File: src/rtl/decode_stage_hs_pkg.sv
// rtl/decode_stage_hs_pkg.sv - opcode/funct values, ctrl bit positions and FSM states for the ID stage
package decode_stage_hs_pkg;

   // Primary opcodes
   localparam logic [5:0] OP_RTYPE = 6'h00;
   localparam logic [5:0] OP_J     = 6'h02;
   localparam logic [5:0] OP_JAL   = 6'h03;
   localparam logic [5:0] OP_BEQ   = 6'h04;
   localparam logic [5:0] OP_BNE   = 6'h05;
   localparam logic [5:0] OP_ADDI  = 6'h08;
   localparam logic [5:0] OP_ADDIU = 6'h09;
   localparam logic [5:0] OP_SLTI  = 6'h0A;
   localparam logic [5:0] OP_SLTIU = 6'h0B;
   localparam logic [5:0] OP_ANDI  = 6'h0C;
   localparam logic [5:0] OP_ORI   = 6'h0D;
   localparam logic [5:0] OP_XORI  = 6'h0E;
   localparam logic [5:0] OP_LUI   = 6'h0F;
   localparam logic [5:0] OP_LB    = 6'h20;
   localparam logic [5:0] OP_LH    = 6'h21;
   localparam logic [5:0] OP_LW    = 6'h23;
   localparam logic [5:0] OP_LBU   = 6'h24;
   localparam logic [5:0] OP_LHU   = 6'h25;
   localparam logic [5:0] OP_SB    = 6'h28;
   localparam logic [5:0] OP_SH    = 6'h29;
   localparam logic [5:0] OP_SW    = 6'h2B;

   // R-type function codes handled in ID
   localparam logic [5:0] FN_JR    = 6'h08;
   localparam logic [5:0] FN_JALR  = 6'h09;

   // o_ctrl bit positions: {regDst,mem2Reg,memRead,memWrite,regWrite,imm,sign,aluSrc,aluOp,width,3'b0}
   localparam int CTRL_REGDST   = 15;
   localparam int CTRL_MEM2REG  = 14;
   localparam int CTRL_MEMREAD  = 13;
   localparam int CTRL_MEMWRITE = 12;
   localparam int CTRL_REGWRITE = 11;
   localparam int CTRL_IMM      = 10;
   localparam int CTRL_SIGN     = 9;
   localparam int CTRL_ALUSRC   = 7;
   localparam int CTRL_ALUOP    = 5;
   localparam int CTRL_WIDTH    = 3;

   localparam logic [1:0] ALUSRC_REG  = 2'b00;
   localparam logic [1:0] ALUSRC_IMM  = 2'b01;
   localparam logic [1:0] ALUSRC_LINK = 2'b10;
   localparam logic [1:0] ALUOP_ADD   = 2'b00;
   localparam logic [1:0] ALUOP_RTYPE = 2'b10;
   localparam logic [1:0] ALUOP_IMM   = 2'b11;
   localparam logic [1:0] WIDTH_BYTE  = 2'b00;
   localparam logic [1:0] WIDTH_HALF  = 2'b01;
   localparam logic [1:0] WIDTH_WORD  = 2'b11;

   typedef enum logic {ST_RUN = 1'b0, ST_STALL = 1'b1} state_t;

   // JR and JALR both redirect to the rs register value
   function automatic logic is_jr(input logic [5:0] opcode, input logic [5:0] func);
      return (opcode == OP_RTYPE) && ((func == FN_JR) || (func == FN_JALR));
   endfunction

endpackage

File: src/rtl/decode_stage_hs_branch_resolver.sv
// rtl/decode_stage_hs_branch_resolver.sv - branch comparator and redirect target mux
module decode_stage_hs_branch_resolver
   import decode_stage_hs_pkg::*;
#(
   parameter int NB_DATA = 32
) (
   input  logic [5:0]         opcode,
   input  logic [5:0]         func,
   input  logic [25:0]        idx26,
   input  logic [NB_DATA-1:0] pc4,
   input  logic [NB_DATA-1:0] cmp_a,
   input  logic [NB_DATA-1:0] cmp_b,
   output logic               taken,
   output logic [NB_DATA-1:0] target
);

   logic [NB_DATA-1:0] br_off;

   assign br_off = {{(NB_DATA-18){idx26[15]}}, idx26[15:0], 2'b00};

   // Select taken/target by instruction class; non-control instructions never redirect
   always_comb begin
      taken  = 1'b0;
      target = pc4 + br_off;
      case (opcode)
         OP_BEQ: taken = (cmp_a == cmp_b);
         OP_BNE: taken = (cmp_a != cmp_b);
         OP_J, OP_JAL: begin
            taken  = 1'b1;
            target = {pc4[NB_DATA-1 -: 4], idx26, 2'b00};
         end
         default: begin
            if (is_jr(opcode, func)) begin
               taken  = 1'b1;
               target = cmp_a;
            end
         end
      endcase
   end

endmodule

File: src/rtl/decode_stage_hs.sv
// rtl/decode_stage_hs.sv - MIPS ID stage with valid/ready handshakes; optional BRANCH_FWD_EN adds EX/MEM branch forwarding
module decode_stage_hs
   import decode_stage_hs_pkg::*;
#(
   parameter int NB_DATA  = 32,
   parameter int NB_ADDR  = 5,
   parameter int LINK_REG = 31
) (
   input  logic               clk,
   input  logic               i_rst,
   input  logic               i_valid,
   output logic               o_ready,
   input  logic [NB_DATA-1:0] i_instruction,
   input  logic [NB_DATA-1:0] i_pcounter4,
   output logic [NB_ADDR-1:0] o_rs_addr,
   output logic [NB_ADDR-1:0] o_rt_addr,
   input  logic [NB_DATA-1:0] i_rs_data,
   input  logic [NB_DATA-1:0] i_rt_data,
`ifdef BRANCH_FWD_EN
   input  logic               i_exmem_regwrite,
   input  logic [NB_ADDR-1:0] i_exmem_rd,
   input  logic [NB_DATA-1:0] i_exmem_data,
`endif
   input  logic               i_flush,
   output logic               o_valid,
   input  logic               i_ready,
   output logic [NB_DATA-1:0] o_reg_DA,
   output logic [NB_DATA-1:0] o_reg_DB,
   output logic [NB_DATA-1:0] o_immediate,
   output logic [NB_ADDR-1:0] o_rs,
   output logic [NB_ADDR-1:0] o_rt,
   output logic [NB_ADDR-1:0] o_rd,
   output logic [5:0]         o_opcode,
   output logic [5:0]         o_func,
   output logic [4:0]         o_shamt,
   output logic [15:0]        o_ctrl,
   output logic               o_jump,
   output logic [NB_DATA-1:0] o_addr2jump,
   output logic               o_flush_if
);

   state_t             state;
   logic [5:0]         opcode, func;
   logic [NB_ADDR-1:0] rs, rt, rd, idex_dst;
   logic [15:0]        imm16, ctrl;
   logic [NB_DATA-1:0] rs_val, rt_val, cmp_a, cmp_b, imm_ext, br_target;
   logic               zero_ext, is_link, uses_rs_br, uses_rt_br;
   logic               load_use, br_hazard, hazard, accept, br_taken;

   assign opcode    = i_instruction[31:26];
   assign rs        = i_instruction[25:21];
   assign rt        = i_instruction[20:16];
   assign rd        = i_instruction[15:11];
   assign func      = i_instruction[5:0];
   assign imm16     = i_instruction[15:0];
   assign o_rs_addr = rs;
   assign o_rt_addr = rt;

   // $0 is hardwired to zero whatever the register file returns
   assign rs_val = (rs == '0) ? '0 : i_rs_data;
   assign rt_val = (rt == '0) ? '0 : i_rt_data;

   assign is_link    = (opcode == OP_JAL) || ((opcode == OP_RTYPE) && (func == FN_JALR));
   assign uses_rt_br = (opcode == OP_BEQ) || (opcode == OP_BNE);
   assign uses_rs_br = uses_rt_br || is_jr(opcode, func);

`ifdef BRANCH_FWD_EN
   assign cmp_a = (i_exmem_regwrite && (i_exmem_rd != '0) && (i_exmem_rd == rs)) ? i_exmem_data : rs_val;
   assign cmp_b = (i_exmem_regwrite && (i_exmem_rd != '0) && (i_exmem_rd == rt)) ? i_exmem_data : rt_val;
`else
   assign cmp_a = rs_val;
   assign cmp_b = rt_val;
`endif

   // Load-use: the load in ID/EX writes rt; a branch reading any register written from ID/EX also waits
   assign idex_dst  = o_ctrl[CTRL_REGDST] ? o_rd : o_rt;
   assign load_use  = o_valid && o_ctrl[CTRL_MEMREAD] && (o_rt != '0) && ((o_rt == rs) || (o_rt == rt));
   assign br_hazard = o_valid && o_ctrl[CTRL_REGWRITE] && (idex_dst != '0) &&
                      ((uses_rs_br && (idex_dst == rs)) || (uses_rt_br && (idex_dst == rt)));
   assign hazard    = load_use || br_hazard;

   assign o_ready = (state == ST_RUN) && (!o_valid || i_ready) && !hazard;
   assign accept  = i_valid && o_ready && !i_flush;

   decode_stage_hs_branch_resolver #(.NB_DATA(NB_DATA)) u_branch_resolver (
      .opcode (opcode),
      .func   (func),
      .idx26  (i_instruction[25:0]),
      .pc4    (i_pcounter4),
      .cmp_a  (cmp_a),
      .cmp_b  (cmp_b),
      .taken  (br_taken),
      .target (br_target)
   );

   assign o_jump      = accept && br_taken;
   assign o_addr2jump = br_target;
   assign o_flush_if  = o_jump;

   assign imm_ext = zero_ext ? {{(NB_DATA-16){1'b0}}, imm16} : {{(NB_DATA-16){imm16[15]}}, imm16};

   // Control word decode; branches, plain jumps and unknown opcodes leave ctrl all-zero
   always_comb begin
      ctrl     = '0;
      zero_ext = 1'b0;
      case (opcode)
         OP_RTYPE: begin
            if (func == FN_JALR) begin
               ctrl[CTRL_REGDST]          = 1'b1;
               ctrl[CTRL_REGWRITE]        = 1'b1;
               ctrl[CTRL_ALUSRC +: 2]     = ALUSRC_LINK;
            end else if (func != FN_JR) begin
               ctrl[CTRL_REGDST]          = 1'b1;
               ctrl[CTRL_REGWRITE]        = 1'b1;
               ctrl[CTRL_SIGN]            = 1'b1;
               ctrl[CTRL_ALUSRC +: 2]     = ALUSRC_REG;
               ctrl[CTRL_ALUOP +: 2]      = ALUOP_RTYPE;
            end
         end
         OP_JAL: begin
            ctrl[CTRL_REGDST]             = 1'b1;
            ctrl[CTRL_REGWRITE]           = 1'b1;
            ctrl[CTRL_ALUSRC +: 2]        = ALUSRC_LINK;
         end
         OP_ADDI, OP_ADDIU, OP_SLTI, OP_SLTIU, OP_LUI,
         OP_ANDI, OP_ORI, OP_XORI: begin
            zero_ext = (opcode == OP_ANDI) || (opcode == OP_ORI) || (opcode == OP_XORI);
            ctrl[CTRL_REGWRITE]           = 1'b1;
            ctrl[CTRL_IMM]                = 1'b1;
            ctrl[CTRL_SIGN]               = !zero_ext;
            ctrl[CTRL_ALUSRC +: 2]        = ALUSRC_IMM;
            ctrl[CTRL_ALUOP +: 2]         = ALUOP_IMM;
         end
         OP_LB, OP_LH, OP_LW, OP_LBU, OP_LHU: begin
            ctrl[CTRL_MEM2REG]            = 1'b1;
            ctrl[CTRL_MEMREAD]            = 1'b1;
            ctrl[CTRL_REGWRITE]           = 1'b1;
            ctrl[CTRL_IMM]                = 1'b1;
            ctrl[CTRL_SIGN]               = (opcode != OP_LBU) && (opcode != OP_LHU);
            ctrl[CTRL_ALUSRC +: 2]        = ALUSRC_IMM;
            ctrl[CTRL_ALUOP +: 2]         = ALUOP_ADD;
            ctrl[CTRL_WIDTH +: 2]         = (opcode == OP_LW) ? WIDTH_WORD :
                                            ((opcode == OP_LH) || (opcode == OP_LHU)) ? WIDTH_HALF : WIDTH_BYTE;
         end
         OP_SB, OP_SH, OP_SW: begin
            ctrl[CTRL_MEMWRITE]           = 1'b1;
            ctrl[CTRL_IMM]                = 1'b1;
            ctrl[CTRL_SIGN]               = 1'b1;
            ctrl[CTRL_ALUSRC +: 2]        = ALUSRC_IMM;
            ctrl[CTRL_ALUOP +: 2]         = ALUOP_ADD;
            ctrl[CTRL_WIDTH +: 2]         = (opcode == OP_SW) ? WIDTH_WORD :
                                            (opcode == OP_SH) ? WIDTH_HALF : WIDTH_BYTE;
         end
         default: ctrl = '0;
      endcase
   end

   // FSM and ID/EX register: flush beats hazard and accept; a stalled execute holds every field
   always_ff @(posedge clk) begin
      if (i_rst) begin
         state       <= ST_RUN;
         o_valid     <= 1'b0;
         o_ctrl      <= '0;
         o_reg_DA    <= '0;
         o_reg_DB    <= '0;
         o_immediate <= '0;
         o_rs        <= '0;
         o_rt        <= '0;
         o_rd        <= '0;
         o_opcode    <= '0;
         o_func      <= '0;
         o_shamt     <= '0;
      end else if (i_flush) begin
         state   <= ST_RUN;
         o_valid <= 1'b0;
         o_ctrl  <= '0;
      end else begin
         if (state == ST_STALL)
            state <= ST_RUN;
         else if (i_valid && hazard)
            state <= ST_STALL;

         if (!o_valid || i_ready) begin
            if (accept) begin
               o_valid     <= 1'b1;
               o_ctrl      <= ctrl;
               o_reg_DA    <= is_link ? i_pcounter4 : rs_val;
               o_reg_DB    <= is_link ? NB_DATA'(4) : rt_val;
               o_immediate <= imm_ext;
               o_rs        <= rs;
               o_rt        <= rt;
               o_rd        <= (opcode == OP_JAL) ? NB_ADDR'(LINK_REG) : rd;
               o_opcode    <= opcode;
               o_func      <= func;
               o_shamt     <= i_instruction[10:6];
            end else begin
               o_valid <= 1'b0;
               o_ctrl  <= '0;
            end
         end
      end
   end

endmodule

File: config.mk
export PLATFORM = ihp-sg13g2
export DESIGN_NAME = decode_stage_hs
export DESIGN_NICKNAME = d
export VERILOG_FILES = /design/src/rtl/decode_stage_hs_pkg.sv /design/src/rtl/decode_stage_hs_branch_resolver.sv /design/src/rtl/decode_stage_hs.sv
export SDC_FILE = /design/constraint.sdc
export NUM_CORES = 1
export LEC_CHECK = 0
export ABC_CLOCK_PERIOD_IN_PS = 3700
export BUFFER_PORTS_ARGS = -buffer_cell sg13g2_buf_2
export CORE_MARGIN = 24
export CORE_UTILIZATION = 54
export DETAILED_ROUTE_END_ITERATION = 10
export GPL_TIMING_DRIVEN = 0
export PLACE_DENSITY = 0.83
export REMOVE_ABC_BUFFERS = 1
export SLEW_MARGIN = 15
export SYNTH_ARGS = -nofsm -noshare
export SYNTH_HDL_FRONTEND = slang
export SYNTH_SLANG_ARGS = --single-unit
export TNS_END_PERCENT = 5
File: constraint.sdc
create_clock -name clk -period 3.7 [get_ports clk]
set_clock_uncertainty 0.2 [all_clocks]
set_input_delay 0.74 -clock clk [delete_from_list [all_inputs] [get_ports clk]]
set_output_delay 0.74 -clock clk [all_outputs]
set_load 0.02 [all_outputs]
### Word level (Yosys, flattened, before mapping)

Index checks and enable logic that the tools add are counted.

| storage, ports and cells | value |
|---|---|
| flip-flop bits (word level) | 146 |
| output and inout bits | 190 |

| cells by class | value |
|---|---|
| $add $sub $neg | 1 |
| equality and inequality tests | 31 |
| multiplexer cells | 34 |
| bitwise operators | 2 |
| reduce and logical (&&, ||, !) cells | 47 |

Operators by type and width:

| cell | count |
|---|---|
| 32-bit 2-to-1 mux | 6 |
| 32-bit case mux with 2 select lines | 1 |
| 6-bit by 4-bit equality test with 1-bit output (second input constant) | 10 |
| 6-bit equality test (second input constant) | 8 |
| 32-bit adder | 1 |
| 32-bit equality test | 1 |
| 32-bit inequality test | 1 |
| 5-bit equality test | 4 |
| 1-bit logical AND | 17 |
| 16-bit 2-to-1 mux | 1 |
| 16-bit OR reduction | 1 |
| 5-bit 2-to-1 mux | 3 |
| 14-bit OR reduction | 1 |
| 6-bit by 2-bit equality test with 1-bit output (second input constant) | 2 |
| 6-bit by 3-bit equality test with 1-bit output (second input constant) | 2 |
| 6-bit inequality test (second input constant) | 2 |
| 1-bit logical OR | 11 |
| 1-bit 2-to-1 mux | 11 |
| 5-bit zero test | 2 |
| 2-bit 2-to-1 mux | 5 |
| 5-bit nonzero test | 2 |
| 2-bit case mux with 2 select lines | 2 |
| 8-bit OR reduction | 1 |
| 6-bit zero test | 1 |
| 11 further kinds | 19 |

### Depth between registers and ports, before layout

Gate-level depths: netlist of the first run.

| logic depth | value |
|---|---|
| depth in word-level cells | 13 |
| depth in mapped cells | 15 |
| gate-level depth less buffers | 10 |

### Cells and area by module

From an unflattened synthesis of the first run, not the netlist that was laid out.

| second synthesis, totals | value |
|---|---|
| cells, all modules | 1,304 |
| area total of the unflattened synthesis | 18,079.7 µm² |

Modules (own cells, without submodules):

| module | times used | cells an instance | area each (µm²) | sequential area each (µm²) |
|---|---|---|---|---|
| decode_stage_hs | 1 | 844 | 13,239.6 | 5,633.7 |
| decode_stage_hs_branch_resolver | 1 | 460 | 4,840.1 | 0.0 |

### Worst setup path after synthesis of the first run

Ideal clock, no wire load.

| path | value |
|---|---|
| path kind | input port to output port |
| start point | input i_instruction[22] |
| end point | output o_jump |
| data arrival time | 2.456 ns |
| data required time | 2.760 ns |
| path slack | 0.304 ns |
| stages | 15 |
| path buffers | 5 |
| cell sequence | buf_4 or4_1 buf_4 or2_1 buf_1 buf_2 o21ai_1 a22oi_1 nor4_1 nor2b_1 nand3_1 or3_1 a21o_1 a21oi_1 buf_1 |

| on the way | value |
|---|---|
| word-level cells in the longest chain between the ends | 10 |
| elaborated cells on any way between the ends | 18 |
| classes of those cells | eq/ne: 4; mux: 2; reduce/logical: 12 |

Ends and longest elaborated chain:

| element | RTL line | source |
|---|---|---|
| start, declared | decode_stage_hs.sv:13 | `input logic [NB_DATA-1:0] i_instruction,` |
| branches (longest 9 deep; another with 32-bit 2-to-1 mux) | n/a |  |
| 1-bit logical AND (*) | decode_stage_hs.sv:96 | `assign o_jump = accept && br_taken;` |
| end, declared | decode_stage_hs.sv:37 | `output logic o_jump,` |

Every way passes the cells marked *.

### Worst setup path in the final report of the first run

| path | value |
|---|---|
| start point | input i_instruction[22] |
| end point | output o_flush_if |

| on the way | value |
|---|---|
| word-level cells in the longest chain between the ends | 10 |
| elaborated cells on any way between the ends | 18 |
| classes of those cells | eq/ne: 4; mux: 2; reduce/logical: 12 |

Ends and longest elaborated chain:

| element | RTL line | source |
|---|---|---|
| branches (longest 9 deep; another with 32-bit 2-to-1 mux) | n/a |  |
| 1-bit logical AND (*) | decode_stage_hs.sv:96 |  |
| end, declared | decode_stage_hs.sv:39 | `output logic o_flush_if` |

Marks and branches as above.

==> results.md, run 1 <==
- Max-slew violations: 0
- Yosys top cell area share: 34.3%
- Final wirelength: approximately 55000 µm
- Drt via density: approximately 6.2
- I/O pins: ~320
- DRC: 0
- Setup-failing EPs final: 0
- ANT cells: 0
- Synth Instances: roughly 1300
- Max-fanout violation count: 1
- DRT antenna net count: 0
- Kind of critical path: input port to primary output
- CTS max path bufs: 3
- Grt total ovfl: 0
- DRT iter0 DRCs: 1031
- Area delta synth->final: 30.9%
- Leakage: 645 nW
- Hold crit path type: register to register
- TritonCTS clock tree: built
- Clk root buf: buf_8
- Inst Count DP: 1661
- Die Ht: between 200 and 250 µm
- Register area: ~5600 µm²
- Worst path max stage delay: 300 ps
- Dpl cell area: a little under 20000 µm²
- Hold WS: about 92 ps
- Post-CTS Hold Buffers: 0
- Via count: roughly 11000
- Final Hold Viols: 0
- Slew HR: 79.7%
- Most common cell in the netlist: nand2_1
- Fin crit period: between 3000 and 4000 ps
- Rows: 45
- Synth top area cells: dfrbpq_1, a21oi_1, nand2_1
- GRT Resource Usage Total: 14.2%
- Worst path cell trace: buf_8 > or4_1 > buf_8 > buf_16 > buf_1 > o21ai_1 > a22oi_1 > a21o_1 > nand2b_1 > a21oi_1 > o21ai_1 > o21ai_1 > a21o_1 > a21oi_2 > buf_8
- Sequential area share after synthesis: 34.3%
- Area of the multi-input gates: between 8000 and 9000 µm²
- CP max stage cell: o21ai_1
- RSZ-0062 raised after global routing: true
- Peak VDD IR: roughly 4.1 mV
- Top cells by instance count after synthesis: nand2_1, a21oi_1, nor2_1, dfrbpq_1, o21ai_1
- Port bufs: about 320
- DP HPWL: about 45000 µm
- Detailed Routing Iterations Pass 1: 5
- Power Density: 197 nW/µm²
- Slew @ Worst Pin: roughly 510 ps
- Synth warn: 1
- Worst path required time: 2760 ps
- Worst-skew pair later-pin latency: between 300 and 400 ps
- Non-filler cells, final: 1751
- Effective utilization at floorplan: a little under three fifths
- FILL cells: approximately 1500
- Leading area contributor after synthesis: dfrbpq_1
- CTS Sinks: roughly 120
- Synth Cell Area: roughly 16000 µm²
- CTS buffer count: 49
- Ys flop type: dfrbpq_1
- First-pass GRT wire length: between 70000 and 80000 µm
- Layout Nets: 1873
- Endpoint type of the worst setup path: primary output
- Period utilization: ~100%
- Peak Freq: 273 MHz
- Max Cap Violations: 0
- Failing checks: fanout limit
- Total negative setup slack: 0 ps
- GPL Wtd Cong: slightly below 0.6
- Arr. time, crit path: 2720 ps
- Critical Path Start Type: input port
- Initial antenna violation count: 0
- Crit Path Max Fanout: 6
- DR WL/cell: approximately 31 µm
- Fin area: around 21000 µm²
- Share of post-route cells with drive strength above 1: between 20% and 30%
- Largest net degree at the start of global routing: 17
- Tapcells: 0
- Die Span X: around 220 µm
- H-tree Lvls: 5
- Clock-pin slew on the worst setup and hold paths: about 20 ps
- Synth unique cells: 37
- Power after layout: roughly 4.2 mW
- Status: complete, but fails checks
- Mapped Avg Cell Area: 12.9 µm²
- Die area: between 40000 and 50000 µm²
- Seq cells post-synth: 115
- Vias in the first global route: just over 10000
- Core area: 29600 µm²
## flip-flops by register name, summed over array words and instances, names as in the netlist
signal and count:
o_reg_DA 32, o_ctrl 11, state 1, o_rs 5, o_rt 5, o_immediate 17
o_reg_DB 32, o_valid 1, o_rd 5, o_opcode 6
## logic make-up (layout without fill, tap and decap cells)
group	count (synthesis)	in the layout	share of synthesized area (%)
other cells	2	118	0.0885
xor+xnor	60	60	5.31
flops	115	115	34.3
compound gates	347	347	20.4
mux	12	12	1.33
buf+inv	202	565	10.9
simple gates	534	534	27.6
## metrics by stage
step,worst slack [ps],util [%]
floorplan,-1910,-
global placement,-3950,62.6
detailed placement,-451,65.5
CTS,5.88,71.4
global route,-8.70,72.4
finish,40.9,72.4
## critical path, delay by kind of cell
family / cells / cell delay, ps
and+or+nand+nor: 2 / 300
buffers and inverters: 5 / 470
AOI/OAI and AO/OA: 8 / 1210
## path summary, 6_finish.rpt
| path | from | endpoint | slack [ps] | cells after the start |
|---|---|---|---|---|
| setup / recovery | i_instruction[22] | o_flush_if | 40 | 15 |
| setup reg to reg | o_ctrl[15]$_SDFFE_PP0P_ | o_ctrl[15]$_SDFFE_PP0P_ | 660 | 14 |
| hold reg to reg | o_reg_DB[24]$_SDFFE_PP0P_ | o_reg_DB[24]$_SDFFE_PP0P_ | 90 | 2 |
| hold / removal | o_reg_DB[24]$_SDFFE_PP0P_ | o_reg_DB[24]$_SDFFE_PP0P_ | 90 | 2 |
## cell usage in the layout, fill, tap and decap left out, types with 36 or more instances in the layout
| master | synthesis | final |
|---|---|---|
| nand2_1 | 168 | 166 |
| a21oi_1 | 165 | 164 |
| a22oi_1 | 43 | 43 |
| o21ai_1 | 111 | 111 |
| nor3_1 | 36 | 36 |
| buf_8 | 9 | 40 |
| tiehi | 1 | 115 |
| buf_2 | 29 | 318 |
| inv_1 | 37 | 50 |
| nor2_1 | 141 | 140 |
| buf_1 | 104 | 131 |
| nand3_1 | 73 | 73 |
| dfrbpq_1 | 115 | 115 |
## repair_timing
action,4_1_cts,5_1_grt
hold endpoints to repair,0,0
endpoints found under the setup margin,2,24
resized for setup,17,22
setup buffers,11,20
pin swaps,9,20
## power breakdown
part | switching, mW | internal, mW | total, mW
combinational | 0.402 | 0.234 | 0.636
sequential | 0.0217 | 1.75 | 1.77
clock | 0.525 | 1.29 | 1.82
total | 0.948 | 3.27 | 4.22
## area by class of cell
class / count / area share, %
multi-input cells: 953 / 41.9
flip-flops and latches: 115 / 26.2
repair buffers: 466 / 19.6
clock buffers: 49 / 7.01
tie cells: 118 / 3.99
inverters: 37 / 0.938
clock inverters: 13 / 0.330
## metal layers
metal   part of all wire, %  vias to the layer above  wire length, µm  track usage [%]
Metal5                 0.34                        -              189                0
Metal4                  8.8                       22             4850             1.42
Metal3                   43                      658            23800             21.9
Metal2                   47                     4942            26100             35.1
Metal1                    -                     5236                -                -
(Power assumes the default switching activity.)
==> run 2: changes to the inputs <==
--- a/config.mk
+++ b/config.mk
@@ -5,10 +5,11 @@
 export SDC_FILE = /design/constraint.sdc
 export NUM_CORES = 1
 export LEC_CHECK = 0
+export ABC_AREA = 1
 export ABC_CLOCK_PERIOD_IN_PS = 3700
 export BUFFER_PORTS_ARGS = -buffer_cell sg13g2_buf_2
 export CORE_MARGIN = 24
-export CORE_UTILIZATION = 54
+export CORE_UTILIZATION = 53
 export DETAILED_ROUTE_END_ITERATION = 10
 export GPL_TIMING_DRIVEN = 0
 export PLACE_DENSITY = 0.83
==> results.md, run 2 <==
- Status: complete, but fails checks
- Failing checks: fanout limit, setup timing
- Layout Nets: around 1900
- Xor and xnor area share after synthesis: under 10%
- Synth Cell Area: about 15000 µm²
- Grt total ovfl: 0
- Setup-failing EPs final: 1
- Worst-skew pair later-pin latency: 370 ps
- Yosys top cell area share: a little under two fifths
- Rows: 44
- Reg2reg setup slack: between 700 and 800 ps
- Crit Path Max Fanout: 3
- Leakage: 593 nW
- Final wirelength: between 50000 and 60000 µm
- Initial antenna violation count: 0
- FF-to-FF End: o_reg_DB[7]$_SDFFE_PP0P_
- Final Hold Viols: 0
- Seq cells post-synth: approximately 120
- Compound-cell area share of the yosys netlist: approximately a fifth
- Synth Instances: roughly 1200
- Worst path max stage delay: 150 ps
- Kind of critical path: input port to primary output
- Fin area: approximately 21000 µm²
- Vias in the first global route: ~10000
- Mapped Avg Cell Area: 12.4 µm²
- CTS Sinks: 115
- Peak VDD IR: roughly 4.9 mV
- Synth unique cells: 35
- Hold path start: state$_SDFF_PP0_
- FF-to-FF Start: o_ctrl[15]$_SDFFE_PP0P_
- Via count: 10800
- Total negative setup slack: -19.0 ps
- Synth top area cells: dfrbpq_1, a21oi_1, nand2_1
- Power after layout: about 4.3 mW
- Worst path required time: 2760 ps
- Hold EP: state$_SDFF_PP0_
- Area delta synth->final: 39.1%
- Slew HR: between 80% and 90%
- Most frequent cells in the layout: buf_2, nand2_1, a21oi_1
- Max-slew violations: 0
- DRC: 0
- Endpoint type of the worst setup path: primary output
- TritonCTS clock tree: built
- GPL Wtd Cong: about 0.60
- Mux cell area share after synthesis: 0%
- Detailed Routing Iterations Pass 1: 5
- ANT cells: 0
- Synth warn: 1
- Power Density: 202 nW/µm²
- DP HPWL: between 40000 and 50000 µm
- CTS buffer count: 49
- Period utilization: 101%
- DRT iter0 DRCs: roughly 1000
- Placement Setup Slack: -1260 ps
- Arr. time, crit path: 2780 ps
- Die area: around 47000 µm²
- Final worst slack: -19.0 ps
- DR WL/cell: a little over 30 µm
- Max Cap Violations: 0
- Slew @ Worst Pin: approximately 320 ps
- Core area: approximately 28000 µm²
- Largest net degree at the start of global routing: 17
- Largest family of logic cells by synthesized area: simple AND/OR/NAND/NOR gates
- Effective utilization at floorplan: about 54%
- Hold depth: 1
- Biggest regs: o_reg_DA (32), o_reg_DB (32), o_immediate (17)
- Fin crit period: 3720 ps
- Peak Freq: 269 MHz
- Worst setup path start: i_instruction[0]
- Fraction of the mapped netlist area in simple logic gates: a little over a quarter
- Tapcells: 0
- R2R depth: 20
- First-pass GRT wire length: slightly below 80000 µm
- RSZ-0062 raised after global routing: true
- Sequential area share after synthesis: approximately 37%
- Port bufs: 319
- Buf/Inv on CP: 4
- Leading area contributor after synthesis: dfrbpq_1
- Dpl cell area: between 15000 and 20000 µm²
- DRT antenna net count: 0
- Top cells by instance count after synthesis: nand2_1, a21oi_1, inv_1, o21ai_1, dfrbpq_1
- Share of post-route cells with drive strength above 1: around 27%
- Clk root buf: buf_8
- Hold crit path type: register to register
- Top cell family by delay on the critical path: simple AND/OR/NAND/NOR gates
- H-tree Lvls: 5
- Max-fanout violation count: 1
- Post-CTS Hold Buffers: 0
- GRT Resource Usage Total: between 10% and 20%
- Critical Path Start Type: input port
- Final core occ: roughly 75%
- Die Span X: between 200 and 250 µm
- Ys flop type: dfrbpq_1
- CP max stage cell: or2_2
- Most common cell in the netlist: nand2_1
- CTS max path bufs: 3
- Most used cell, CP: nand2_2
- Commonest non-fill, non-tap cell in the layout: buf_2
- Die Ht: 218 µm
- Clock-pin slew on the worst setup and hold paths: 20 ps
- I/O pins: roughly 320
- Drt via density: a little over 6
[run 2: logic make-up (layout without fill, tap and decap cells)]
| group | after synthesis | in the layout |
|---|---|---|
| AOI/OAI and AO/OA | 337 | 337 |
| xor gates and xnor gates | 42 | 42 |
| buffers and inverters | 249 | 676 |
| DFF | 115 | 115 |
| other | 2 | 118 |
| and+or+nand+nor | 486 | 486 |
[run 2: worst max path at each step]
stage | depth (start not counted) | endpoint
2_1_floorplan | 13 | o_flush_if
3_3_place_gp | 15 | o_flush_if
3_5_place_dp | 24 | o_jump
4_1_cts | 26 | o_addr2jump[24]
5_1_grt | 29 | o_addr2jump[30]
6_report | 26 | o_addr2jump[24]
[run 2: where the power goes]
part	internal (mW)	total (mW)	switching, mW
combinational	0.249	0.677	0.427
clock	1.29	1.82	0.531
sequential	1.76	1.79	0.0267
[run 2: stage by stage]
stage | cells | hold WS (ps)
after global routing | 1774 | 107
after floorplan | 1232 | 53.2
after CTS | 1756 | 75.6
after global placement | 1551 | 65.4
after detailed placement | 1665 | 67.1
final | 1774 | 90.5
[run 2: cell type report]
cell class,count,area [µm²]
Clock buffer,49,1500
Fill cell,1312,6960
Timing Repair Buffer,480,4420
Sequential cell,115,5630
Multi-Input combinational cell,865,7950
Inverter,134,782
Clock inverter,13,70.8
Tie cell,118,856
[run 2: timing repair]
action,4_1_cts,5_1_grt
gates resized for setup,53,61
pin swaps,6,21
setup endpoints to repair,78,79
setup buffers,34,22
[run 2: metal layers]
metal / track usage, % / vias up / routed length [µm]
Metal1: - / 5087 / -
Metal2: 36.3 / 4986 / 25100
Metal3: 22.0 / 709 / 22700
Metal4: 1.36 / 23 / 5740
Metal5: 0 / - / 188
[run 2: worst register-to-register path: stages, from the launching register on]
cell	delay, ps
dfrbpq_1	170
buf_1	140
nand2_1	70
o21ai_1	130
inv_1	100
a22oi_1	80
nand2_1	60
a221oi_1	40
nand4_1	70
o21ai_1	60
and4_1	100
o21ai_1	140
nand2_2	90
nor2b_2	120
buf_1	230
buf_1	200
buf_1	170
buf_1	200
buf_1	220
nand4_1	130
a21oi_1	80
==> run 3: changes to the inputs <==
--- a/config.mk
+++ b/config.mk
@@ -6,13 +6,14 @@
 export NUM_CORES = 1
 export LEC_CHECK = 0
 export ABC_AREA = 1
-export ABC_CLOCK_PERIOD_IN_PS = 3700
+export ABC_CLOCK_PERIOD_IN_PS = 4800
 export BUFFER_PORTS_ARGS = -buffer_cell sg13g2_buf_2
 export CORE_MARGIN = 24
-export CORE_UTILIZATION = 53
+export CORE_UTILIZATION = 55
+export CTS_CLUSTER_DIAMETER = 120
 export DETAILED_ROUTE_END_ITERATION = 10
 export GPL_TIMING_DRIVEN = 0
-export PLACE_DENSITY = 0.83
+export PLACE_DENSITY = 0.86
 export REMOVE_ABC_BUFFERS = 1
 export SLEW_MARGIN = 15
 export SYNTH_ARGS = -nofsm -noshare
==> constraint.sdc (replaced) <==
create_clock -name clk -period 4.8 [get_ports clk]
set_clock_uncertainty 0.2 [all_clocks]
set_input_delay 0.96 -clock clk [delete_from_list [all_inputs] [get_ports clk]]
set_output_delay 0.96 -clock clk [all_outputs]
set_load 0.02 [all_outputs]
==> results.md, run 3 (same netlist as run 2, synthesis figures left out) <==
- Non-filler cells, final: 1729
- DRT iter0 DRCs: about 1000
- Critical Path Start Type: input port
- Sw Ratio: approximately 23%
- Max-slew violations: 0
- Sequential power share: 42.0%
- Worst path required time: about 3600 ps
- Final wirelength: between 50000 and 60000 µm
- Rows: 43
- Worst setup path start: i_instruction[30]
- Dpl cell area: 18800 µm²
- Endpoint type of the worst setup path: primary output
- Worst-skew pair later-pin latency: 370 ps
- Post-CTS Hold Buffers: 0
- Area delta synth->final: 34.0%
- GRT Resource Usage Total: ~15%
- Layout Nets: 1851
- Peak VDD IR: 3.60 mV
- Biggest regs: o_reg_DA (32), o_reg_DB (32), o_immediate (17)
- Die area: around 46000 µm²
- Vias in the first global route: around 9800
- Effective utilization at floorplan: 56.5%
- Port bufs: 319
- Initial antenna violation count: 0
- FF-to-FF Start: o_ctrl[15]$_SDFFE_PP0P_
- Detailed Routing Iterations Pass 1: 4
- Final Hold Viols: 0
- Largest net degree at the start of global routing: 17
- Most frequent cells in the layout: buf_2, nand2_1, a21oi_1
- Reg2reg setup slack: around 1500 ps
- Die Ht: between 200 and 250 µm
- Share of post-route cells with drive strength above 1: between 20 and 25%
- H-tree Lvls: 5
- Hold crit path type: register to register
- Cell-internal power: ~2.5 mW
- Max Cap Violations: 0
- Tapcells: 0
- Slew @ Worst Pin: ~330 ps
- First-pass GRT wire length: roughly 74000 µm
- Fin area: roughly 20000 µm²
- Peak Freq: around 210 MHz
- Metal3 wire len: between 20000 and 25000 µm
- Final core occ: between 70 and 80%
- Metal2 wire length: about 25000 µm
- Psw: approximately 0.75 mW
- Via count: ~10000
- Setup crit end: o_addr2jump[19]
- Max-fanout violation count: 1
- FF-to-FF End: o_ctrl[3]$_SDFFE_PP0P_
- Die Span X: roughly 210 µm
- Failing checks: fanout limit
- Crit Path Max Fanout: 8
- Core area: approximately 27000 µm²
- Slew HR: just under 90%
- Fin crit period: ~4700 ps
- Hold WS: 90.0 ps
- Setup-failing EPs final: 0
- DR WL Metal4: 4580 µm
- DRT antenna net count: 0
- Leakage: 546 nW
- Status: complete, but fails checks
- Grt total ovfl: 0
- ANT cells: 0
- Arr. time, crit path: approximately 3500 ps
- GPL Wtd Cong: around 0.58
- Inst Count DP: 1666
- DR WL/cell: roughly 30 µm
- I/O pins: 323
- Commonest non-fill, non-tap cell in the layout: buf_2
- R2R depth: 18
- Combinational Power Share: approximately 15%
- Clk root buf: buf_8
- DP HPWL: about 43000 µm
- CTS max path bufs: 3
- CTS buffer count: 49
- Drt via density: slightly above 6
- DRC: 0
- Power Density: between 150 and 200 nW/µm²
- Clock-pin slew on the worst setup and hold paths: ~20 ps
- CTS Sinks: about 120
- Period utilization: a little over nine tenths
- TritonCTS clock tree: built
- Clock share of power: between 40% and 50%
- Kind of critical path: input port to primary output
-- run 3: worst max-delay path, cell delays in order --
cell and delay (ps):
buf_2 70, nor2_2 120, nand3_1 160, nor2_1 220, buf_2 220, buf_1 240, nor2_1 80, buf_1 220
buf_1 260, inv_1 70, buf_2 170, buf_1 220, o21ai_1 80, o21ai_1 60, a21oi_1 60, nor2b_1 70
o21ai_1 80, buf_2 130
-- run 3: how the worst min path moves through the flow --
stage / from / to / cells after the start / slack [ps]
final: o_opcode[0]$_SDFFE_PP0P_ / o_opcode[0]$_SDFFE_PP0P_ / 2 / 90
after global routing: o_reg_DB[21]$_SDFFE_PP0P_ / o_reg_DB[21]$_SDFFE_PP0P_ / 2 / 110
after CTS: state$_SDFF_PP0_ / state$_SDFF_PP0_ / 1 / 100
after detailed placement: state$_SDFF_PP0_ / state$_SDFF_PP0_ / 1 / 90
after global placement: state$_SDFF_PP0_ / state$_SDFF_PP0_ / 1 / 70
after floorplan: state$_SDFF_PP0_ / state$_SDFF_PP0_ / 1 / 50
-- run 3: what timing repair did --
| item | CTS | global route |
|---|---|---|
| setup endpoints to repair | 2 | 7 |
| setup buffers | 0 | 4 |
| resized for setup | 12 | 7 |
| pin swaps | 0 | 1 |
-- run 3: per-stage QoR --
stage                     TNS [ps]  power [mW]  setup WS, ps
final                            0        3.29           135
after global routing         -29.8        3.38         -16.2
after CTS                        0        3.27          27.6
after detailed placement     -2040        1.88          -821
after global placement     -474740        1.87         -6040
after floorplan            -155510        1.66         -3080
-- run 3: power groups by stage --
stage / clock network [mW] / registers [mW] / logic (mW)
2_1_floorplan: 0 / 1.42 / 0.240
3_3_place_gp: 0 / 1.39 / 0.479
3_5_place_dp: 0 / 1.39 / 0.489
4_1_cts: 1.40 / 1.38 / 0.493
5_1_grt: 1.46 / 1.38 / 0.545
6_report: 1.40 / 1.38 / 0.504
-- run 3: cell type report --
type / instances / area (µm²)
repair buffers: 435 / 3780
fillers: 1291 / 6560
clock inverters: 13 / 70.8
clock buffers: 49 / 1500
multi-input cells: 865 / 7850
inverters: 134 / 740
tie cells: 118 / 856
flip-flops and latches: 115 / 5630
-- run 3: routing by layer --
metal,part of all wire [%],global-route usage (%),vias up
Metal1,-,-,4998
Metal2,49,37.3,4816
Metal3,43,22.0,651
Metal4,8.8,0.862,17
Metal5,0.098,0,-
